**src/rtl/regfile_write_arbiter.sv**
```systemverilog
// Two-requester register-file write arbiter with a two-write init sequence.
// Ports: clk, rst (sync, active-high); req/sel/data per requester in;
//   gnt0/gnt1 grant pulses, regWrite/writeReg/writeData write port,
//   ready after init, collision when both target the same register.
// Build option: REGFILE_ARB_FIXED_PRIO_EN gives ties to requester 0 always.
module regfile_write_arbiter #(
  parameter int DATA_W = 8
) (
  input  logic              clk,
  input  logic              rst,
  input  logic              req0,
  input  logic              sel0,
  input  logic [DATA_W-1:0] data0,
  input  logic              req1,
  input  logic              sel1,
  input  logic [DATA_W-1:0] data1,
  output logic              gnt0,
  output logic              gnt1,
  output logic              regWrite,
  output logic              writeReg,
  output logic [DATA_W-1:0] writeData,
  output logic              ready,
  output logic              collision
);

  typedef enum logic [1:0] {
    INIT0,
    INIT1,
    RUN
  } state_t;

  state_t state;

  logic elig0;
  logic elig1;
  logic pick0;
  logic pick1;

  // A requester just granted is masked for one cycle so a late req drop
  // cannot produce a second write.
  assign elig0 = req0 & ~gnt0;
  assign elig1 = req1 & ~gnt1;

`ifdef REGFILE_ARB_FIXED_PRIO_EN
  assign pick0 = elig0;
`else
  // lastGnt=1 means requester 1 went last, so requester 0 wins a tie.
  logic lastGnt;

  assign pick0 = elig0 & (~elig1 | lastGnt);

  always_ff @(posedge clk) begin
    if (rst) begin
      lastGnt <= 1'b1;
    end else if (state == RUN && (pick0 | pick1)) begin
      lastGnt <= pick1;
    end
  end
`endif

  assign pick1 = elig1 & ~pick0;

  always_ff @(posedge clk) begin
    if (rst) begin
      state     <= INIT0;
      ready     <= 1'b0;
      gnt0      <= 1'b0;
      gnt1      <= 1'b0;
      regWrite  <= 1'b0;
      writeReg  <= 1'b0;
      writeData <= '0;
      collision <= 1'b0;
    end else begin
      unique case (state)
        INIT0: begin
          gnt0      <= 1'b0;
          gnt1      <= 1'b0;
          collision <= 1'b0;
          regWrite  <= 1'b1;
          writeReg  <= 1'b0;
          writeData <= '0;
          state     <= INIT1;
        end
        INIT1: begin
          gnt0      <= 1'b0;
          gnt1      <= 1'b0;
          collision <= 1'b0;
          regWrite  <= 1'b1;
          writeReg  <= 1'b1;
          writeData <= '0;
          ready     <= 1'b1;
          state     <= RUN;
        end
        RUN: begin
          gnt0      <= pick0;
          gnt1      <= pick1;
          regWrite  <= pick0 | pick1;
          collision <= elig0 & elig1 & (sel0 == sel1);
          unique case (1'b1)
            pick0: begin
              writeReg  <= sel0;
              writeData <= data0;
            end
            pick1: begin
              writeReg  <= sel1;
              writeData <= data1;
            end
            default: ;
          endcase
        end
        default: begin
          state <= INIT0;
        end
      endcase
    end
  end

endmodule
```
**config.mk**
```make
export PLATFORM = ihp-sg13g2
export DESIGN_NAME = regfile_write_arbiter
export DESIGN_NICKNAME = d
export VERILOG_FILES = /design/src/rtl/regfile_write_arbiter.sv
export SDC_FILE = /design/constraint.sdc
export NUM_CORES = 1
export LEC_CHECK = 0
export ABC_AREA = 1
export BUFFER_PORTS_ARGS = -buffer_cell sg13g2_buf_2
export CAP_MARGIN = 20
export CORE_MARGIN = 24
export CORE_UTILIZATION = 35
export CTS_CLUSTER_DIAMETER = 50
export DETAILED_ROUTE_END_ITERATION = 16
export RECOVER_POWER = 25
export SYNTH_ARGS = -nofsm -noshare
export SYNTH_HDL_FRONTEND = slang
export SYNTH_SLANG_ARGS = --single-unit
```
**constraint.sdc**
```tcl
create_clock -name clk -period 0.8 [get_ports clk]
set_input_delay 0.04 -clock clk [delete_from_list [all_inputs] [get_ports clk]]
set_output_delay 0.04 -clock clk [all_outputs]
set_load 0.01 [all_outputs]
```
==> flow_summary.ini, run 1 <==
[floorplanning]
die_y_um = 117
ios = 36
initial_utilization = 0.378
core_area_um2 = 4410
placementRows = 17
die-area_um2 = 13700
die_x_um = 117
taps = 0

[drt]
drt_iter0_markers = 53
postRouteAntennaNets = 0
wl_um = 3750
routedWlPerCell_um = 21.2
vias_per_cell = 4.76
drcViolationCount = 0
num_vias = 842
firstDrtPassIters = 4

[clock_tree]
clockRootBuffer = buf_2
cts_buffers = 5
clk_path_buf_depth = 2
clk_transition_reported_paths_ns = 0.06
cts_tree = done
cts_sinks = 17
clock_latency_ns = 0.20
cts_max_level = 2

[sta]
setup_slack_ns = -0.0500
max_freq_mhz = 1180
period_needed_ns = 0.850
hold_violations = 0
slew_violations = 0
finClkSkew_ns = 0.00947
rsz0062_at_grt = yes
max_slew_margin = 0.939
setup_violations = 9
fanout_violations = 0
period_share = 1.06
worstMarginPinSlew_ns = 0.154

[power_and_ir_drop]
peakVddDrop_mv = 7.04
p_comb_frac = 0.142
pwr-share-clk = 0.184
leakage_nw = 142
p_sw_w = 0.000344
swShare = 0.191
intPower_w = 0.00146
p_seq_frac = 0.674
powerDensity_nw_per_um2 = 785
fin_total_pwr_w = 0.00181

[cells_and_area]
n_fill_cell = 271
instances_no_fill = 177
diodes = 0
nNetsFinal = 198
area_growth_pct = 37.8
final_common_cell = buf_2
final_layout_size_suffix_gt1_frac = 0.395
fin_util = 0.522
final_cell_mix = buf_2, tiehi, a21oi_1

[logic_synthesis]
synth_ff_type = dfrbpq_1
seq_area_frac_synth = 0.499
synth-simple-area-share = 0.301
synth_mux_area_frac = 0
yosys_warnings = 1
synth_compound_area_frac = 0.121
syn-cell-area_um2 = 1670
synth_comb_area_leader = simple AND/OR/NAND/NOR gates
syn_inst = 106
synth_cell_type_count = 20
synth_seq_cells = 17
synth_xor_area_frac = 0.00870
syn_avg_cell_area_um2 = 15.7

[setup_path]
crit_type = reg -> reg
start_kind = flip-flop
crit_required_ns = 0.88
end_kind = flip-flop
rrSetupSlack_ns = -0.05
path_max_fanout = 7
cp.arrival_ns = 0.93

[placement]
portBuffers = 35
gp_congestion = 0.490
post-dp-hpwl_um = 3200
placed_cells = 168

[grt]
first_global_vias = 928
grt_pass1_wl_um = 5930
grt_max_degree = 9
antenna_found_initial = 0
grt-ovfl-total = 0
grt_util_all_layers = 0.0407

[run_status]
violations = negative setup slack
status = finished, violations left

[job]
drv_cap = 0

[min_path]
hold_path.class = in -> reg
## sequential cells by signal, summed over array words and instances (netlist names)
register   cells
gnt0           1
writeData      8
lastGnt        1
ready          1
state          2
regWrite       1
gnt1           1
collision      1
writeReg       1
## cell families (layout without fill, tap and decap cells)
family / after synthesis / in the layout
AOI/OAI and AO/OA: 21 / 21
xor gates and xnor gates: 1 / 1
buffers and inverters: 14 / 69
DFF: 17 / 17
other: 1 / 17
and+or+nand+nor: 52 / 52
## cell type report
cell class | count | area (um^2) | area share
Sequential cell | 17 | 840 | 0.365
Multi-Input combinational cell | 74 | 724 | 0.315
Timing Repair Buffer | 51 | 483 | 0.210
Tie cell | 17 | 123 | 0.0536
Inverter | 10 | 68.9 | 0.0300
Clock buffer | 5 | 45.4 | 0.0197
Clock inverter | 3 | 16.3 | 0.00710
## layer usage
layer / wire (um) / vias to the layer above / track usage
Metal5: 0 / - / 0
Metal4: 33 / 0 / 0
Metal3: 1390 / 8 / 0.0559
Metal2: 2330 / 355 / 0.114
Metal1: - / 479 / -
## final timing paths
check,from,endpoint,depth (start not counted)
worst max-delay path,gnt0,writeData[6],7
worst min-delay path,rst,lastGnt,3
worst max register to register,gnt0,writeData[6],7
worst min register to register,regWrite,regWrite,2
## through the flow
stage / setup TNS, ns / setup slack, ns / hold WS [ns] / cell area, um^2
CTS: -0.410 / -0.0596 / 0.0410 / 2290
global placement: -0.0914 / -0.0180 / 0.182 / 2210
global route: -1.11 / -0.129 / 0.0381 / 2300
floorplan: 0 / 0.00726 / 0.207 / 1790
detailed placement: -0.287 / -0.0430 / 0.188 / 2210
finish: -0.344 / -0.0500 / 0.0410 / 2300
## cells in the mapped netlist (4+ instances only)
| cell | count | area [um^2] |
|---|---|---|
| inv_2 | 4 | 29.0 |
| dfrbpq_1 | 17 | 833 |
| nand2b_2 | 9 | 131 |
| nand2_1 | 15 | 109 |
| nand3_1 | 11 | 99.8 |
| inv_1 | 5 | 27.2 |
| a21oi_1 | 17 | 154 |
| nand2_2 | 4 | 43.5 |
| nand2b_1 | 9 | 81.6 |
## critical path, stage by stage (launching register included)
cell and delay (ns):
dfrbpq_2 0.21, inv_2 0.03, nand2_2 0.06, o21ai_1 0.12, buf_4 0.16, nand2b_2 0.05, nand3_1 0.04, a21oi_1 0.05
## power by group through the flow
stage                     Clock, W  Combinational, W  Sequential (W)
final                     0.000333          0.000257         0.00122
after global routing      0.000392          0.000289         0.00122
after CTS                 0.000350          0.000258         0.00121
after detailed placement         0          0.000254         0.00123
after global placement           0          0.000250         0.00123
after floorplan                  0          0.000133         0.00123
## what timing repair did
item	in CTS	in global routing
cloned	0	0
setup buffers	0	0
pin swaps	1	2
hold buffers	1	0
endpoints found under the hold margin	1	0
setup endpoints to repair	9	12
resized for setup	2	5
No activity file was read; power rests on OpenSTA's default activity.
==> run 2, diff against run 1 <==
--- a/config.mk
+++ b/config.mk
@@ -8,8 +8,9 @@
 export ABC_AREA = 1
 export BUFFER_PORTS_ARGS = -buffer_cell sg13g2_buf_2
 export CAP_MARGIN = 20
-export CORE_MARGIN = 24
+export CORE_MARGIN = 30
 export CORE_UTILIZATION = 35
+export CTS_BUF_LIST = sg13g2_buf_8
 export CTS_CLUSTER_DIAMETER = 50
 export DETAILED_ROUTE_END_ITERATION = 16
 export RECOVER_POWER = 25
==> run 2 against run 1 <==
The flow still finishes with violations (negative setup slack). Design area is 4.5% higher. Register-to-register slack hardly changed. Die area is 22% higher. Worst hold slack better by 0.042 ns. Global-route usage is 0.72 points lower. Critical path depth stayed put. Wire length is 5.9% higher. Sequential power hardly changed. Final cell count is 1.1% higher. Core utilization is 0.68 points lower. Maximum frequency is 0.66% lower. Largest cell class unchanged. Highest routed layer unchanged.
==> flow_summary.ini, run 2 (same netlist as run 1, synthesis figures left out) <==
[drt]
routedWlPerCell_um = 22.2
firstDrtPassIters = 3
vias_per_cell = 4.65
wl_um = 3970
num_vias = 833
drcViolationCount = 0
postRouteAntennaNets = 0
drt_iter0_markers = 37

[cells_and_area]
regMostFlops = writeData
final_area_um2 = 2400
n_fill_cell = 272
instances_no_fill = 179
multi_input_area_um2 = 738
diodes = 0
nNetsFinal = 200
final_common_cell = buf_2
largest_register_ffs = 8
final_layout_size_suffix_gt1_frac = 0.397
reg_top3 = writeData x8, state x2
regArea_um2 = 836
final_cell_mix = buf_2, tiehi, dfrbpq_1
area_growth_pct = 44.0

[setup_path]
path_cells = inv_2 > nand2_2 > o21ai_1 > buf_4 > nand2b_2 > nand3_1 > a21oi_2
critPathSlowestCell = dfrbpq_2
path_max_fanout = 8
rrSetupSlack_ns = -0.06
r2r-end = writeData[7]
crit_type = reg -> reg
crit_buf_inv = 2
end_kind = flip-flop
cp.arrival_ns = 0.87
path_delay_family = flip-flops
crit_required_ns = 0.81
reg2regPathDepth = 7
timing.rr.start = gnt0
slowest_delay_ns = 0.20
start_kind = flip-flop

[floorplanning]
die-area_um2 = 16700
taps = 0
ios = 36
die_y_um = 129
placementRows = 18
core_area_um2 = 4670
die_x_um = 129
initial_utilization = 0.357

[sta]
fanout_violations = 0
max_freq_mhz = 1170
period_needed_ns = 0.856
worstMarginPinSlew_ns = 0.152
period_share = 1.07
max_slew_margin = 0.939
fin_setup_tns_ns = -0.395
hold_violations = 0
finClkSkew_ns = 0.00276
setup_violations = 9
slew_violations = 0
rsz0062_at_grt = yes
holdWs_ns = 0.0826
setup_slack_ns = -0.0556

[placement]
portBuffers = 35
place_ws_ns = -0.0639
placed_cell_area_um2 = 2240
post-dp-hpwl_um = 3360
placed_cells = 170
gp_congestion = 0.501

[clock_tree]
cts_buffers = 5
clockRootBuffer = buf_8
cts_hold_buffers = 0
clk_path_buf_depth = 2
cts_max_level = 2
cts_sinks = 17
cts_tree = done
clk_transition_reported_paths_ns = 0.03
clock_latency_ns = 0.14

[power_and_ir_drop]
leakage_nw = 156
peakVddDrop_mv = 4.35
powerDensity_nw_per_um2 = 921

[grt]
grt_use_metal3 = 0.0405
grt_util_all_layers = 0.0334
first_global_vias = 869
grt_max_degree = 9
metal2_usage = 0.101
antenna_found_initial = 0
top_usage_layer = Metal2
grt_pass1_wl_um = 5750
grt-ovfl-total = 0
grt_use_metal4 = 0

[run_status]
violations = negative setup slack
status = finished, violations left

[min_path]
hold_path.class = in -> reg
hold_depth = 2
worstHoldStart = rst
hold_path_end = regWrite

[job]
drv_cap = 0
==> run 2: cell count changes in the layout (fill, tap and decap cells not counted), sizes merged <==
cell	change
dlygate4sd3	-1
buf	+3
==> run 2: layout make-up <==
cell class,count,area share
inverters,10,0.0279
multi-input cells,74,0.307
clock buffers,5,0.0491
clock inverters,3,0.00679
flip-flops and latches,17,0.348
repair buffers,53,0.210
tie cells,17,0.0513
==> run 2: power breakdown <==
| group | total (W) | internal [W] | switching (W) |
|---|---|---|---|
| clock network | 0.000723 | 0.000471 | 0.000252 |
| registers | 0.00122 | 0.00120 | 0.0000199 |
| logic | 0.000269 | 0.000136 | 0.000132 |
| total | 0.00222 | 0.00181 | 0.000404 |
==> run 2: how the worst max path moves through the flow <==
stage,from,slack (ns),cells after the start,end
6_report,gnt0,-0.06,7,writeData[7]
5_1_grt,gnt0,-0.13,7,writeData[2]
4_1_cts,gnt0,-0.07,7,writeData[7]
3_5_place_dp,gnt0,-0.06,7,writeData[7]
3_3_place_gp,gnt0,-0.04,7,writeData[7]
2_1_floorplan,gnt0,0.007,7,writeData[1]
==> run 2: per-stage QoR <==
step,utilization,total power [W]
floorplan,-,0.00137
global placement,0.480,0.00149
detailed placement,0.480,0.00150
CTS,0.509,0.00223
global route,0.515,0.00229
finish,0.515,0.00222
==> run 2: layer usage <==
metal | wire length [um] | part of all wire
Metal5 | 0 | 0
Metal4 | 19 | 0.0048
Metal2 | 2610 | 0.66
Metal3 | 1340 | 0.34
==> run 2: what timing repair did <==
| item | in CTS | in global routing |
|---|---|---|
| endpoints found under the setup margin | 9 | 12 |
| gates resized for setup | 1 | 6 |
| endpoints found under the hold margin | 0 | 0 |
| pin swaps | 1 | 4 |
| cloned | 0 | 0 |
| setup buffers | 0 | 2 |
==> run 2: worst register-to-register path, stage by stage, from the launching register on <==
cell      delay [ns]
dfrbpq_2        0.20
inv_2           0.03
nand2_2         0.06
o21ai_1         0.12
buf_4           0.17
nand2b_2        0.05
nand3_1         0.05
a21oi_2         0.05
==> run 3, diff against run 2 <==
--- a/config.mk
+++ b/config.mk
@@ -14,6 +14,7 @@
 export CTS_CLUSTER_DIAMETER = 50
 export DETAILED_ROUTE_END_ITERATION = 16
 export RECOVER_POWER = 25
+export SKIP_CTS_REPAIR_TIMING = 1
 export SYNTH_ARGS = -nofsm -noshare
 export SYNTH_HDL_FRONTEND = slang
 export SYNTH_SLANG_ARGS = --single-unit
==> run 3 against run 2 <==
Worst hold slack improved by 0.00081 ns. Final cell count unchanged. Via count did not move. Critical path depth unchanged. Sequential power about the same. Highest routed layer unchanged. The flow still finishes with violations (negative setup slack).
==> flow_summary.ini, run 3 (same netlist as run 1, synthesis figures left out) <==
[sta]
finClkSkew_ns = 0.00261
period_share = 1.08
fin_setup_tns_ns = -0.466
hold_violations = 0
period_needed_ns = 0.864
fanout_violations = 0
max_slew_margin = 0.939
setup_violations = 9
slew_violations = 0
rsz0062_at_grt = yes
worstMarginPinSlew_ns = 0.152
setup_slack_ns = -0.0644
max_freq_mhz = 1160

[grt]
grt_util_all_layers = 0.0334
grt_max_degree = 9
grt-ovfl-total = 0
first_global_vias = 873
antenna_found_initial = 0
grt_pass1_wl_um = 5750

[drt]
drcViolationCount = 0
firstDrtPassIters = 3
vias_per_cell = 4.65
postRouteAntennaNets = 0
wl_metal4_um = 19
wl_um = 3980
wl_metal3_um = 1350
metal2_length_um = 2610
routedWlPerCell_um = 22.2
drt_iter0_markers = 42
num_vias = 833

[cells_and_area]
reg_top3 = writeData x8, state x2
n_fill_cell = 272
final_layout_size_suffix_gt1_frac = 0.397
final_cell_mix = buf_2, tiehi, dfrbpq_1
instances_no_fill = 179
final_common_cell = buf_2
largest_register_ffs = 8
regMostFlops = writeData
nNetsFinal = 200
fin_util = 0.515
area_growth_pct = 44.0
diodes = 0

[floorplanning]
taps = 0
placementRows = 18
initial_utilization = 0.357
core_area_um2 = 4670
die_y_um = 129
die_x_um = 129
die-area_um2 = 16700
ios = 36

[setup_path]
path_max_fanout = 8
crit_type = reg -> reg
cp.arrival_ns = 0.88
timing.rr.start = gnt0
endpoint = writeData[7]
cp-startpoint = gnt0
crit_required_ns = 0.81
start_kind = flip-flop
rrSetupSlack_ns = -0.06
r2r-end = writeData[7]
end_kind = flip-flop
reg2regPathDepth = 7

[run_status]
violations = negative setup slack
status = finished, violations left

[power_and_ir_drop]
leakage_nw = 156
pwr-share-clk = 0.326
swShare = 0.182
p_seq_frac = 0.552
fin_total_pwr_w = 0.00221
powerDensity_nw_per_um2 = 921
intPower_w = 0.00181
peakVddDrop_mv = 4.34
p_comb_frac = 0.121
p_sw_w = 0.000403

[placement]
place_ws_ns = -0.0639
post-dp-hpwl_um = 3360
gp_congestion = 0.501
portBuffers = 35
placed_cells = 170

[clock_tree]
cts_sinks = 17
cts_tree = done
clock_latency_ns = 0.14
cts_buffers = 5
cts_max_level = 2
clk_transition_reported_paths_ns = 0.03
clockRootBuffer = buf_8
clk_path_buf_depth = 2

[job]
drv_cap = 0

[min_path]
hold_path.class = in -> reg
==> run 3: cell counts in the layout (fill, tap and decap cells not counted) <==
Identical to the previous run, type by type.
==> run 3: layout make-up <==
class                   instances  area [um^2]  share of cell area
flip-flops and latches         17          836               0.348
tie cells                      17          123              0.0513
clock inverters                 3         16.3             0.00679
clock buffers                   5          118              0.0491
repair buffers                 53          504               0.210
inverters                      10         67.1              0.0279
multi-input cells              74          738               0.307
==> run 3: per-layer routing <==
layer | global-route usage | vias up | share of wire
Metal2 | 0.101 | 341 | 0.66
Metal5 | 0 | - | 0
Metal3 | 0.0405 | 8 | 0.34
Metal4 | 0 | 0 | 0.0048
Metal1 | - | 484 | -
==> run 3: how the worst min path moves through the flow <==
stage                     from        end  depth (start not counted)
final                      rst   regWrite                          2
after global routing       rst   regWrite                          2
after CTS                  rst   state[0]                          2
after global placement     rst   regWrite                          2
after floorplan           sel1  collision                          3
after detailed placement   rst   writeReg                          2
==> run 3: worst max-delay path: stages, from the launching register on <==
cell	delay [ns]
dfrbpq_2	0.20
inv_2	0.03
nand2_2	0.06
o21ai_1	0.13
buf_4	0.17
nand2b_2	0.05
nand3_1	0.05
a21oi_2	0.05
==> run 3: power by group through the flow <==
stage	Clock, W	Sequential [W]	Combinational [W]
final	0.000722	0.00122	0.000269
after global routing	0.000770	0.00123	0.000297
after CTS	0.000745	0.00122	0.000266
after detailed placement	0	0.00123	0.000265
after global placement	0	0.00123	0.000260
after floorplan	0	0.00123	0.000133
==> run 3: through the flow <==
step	hold slack (ns)	instance area, um^2
floorplan	0.207	1790
global placement	0.229	2240
detailed placement	0.234	2240
CTS	0.0855	2380
global route	0.0857	2400
finish	0.0834	2400
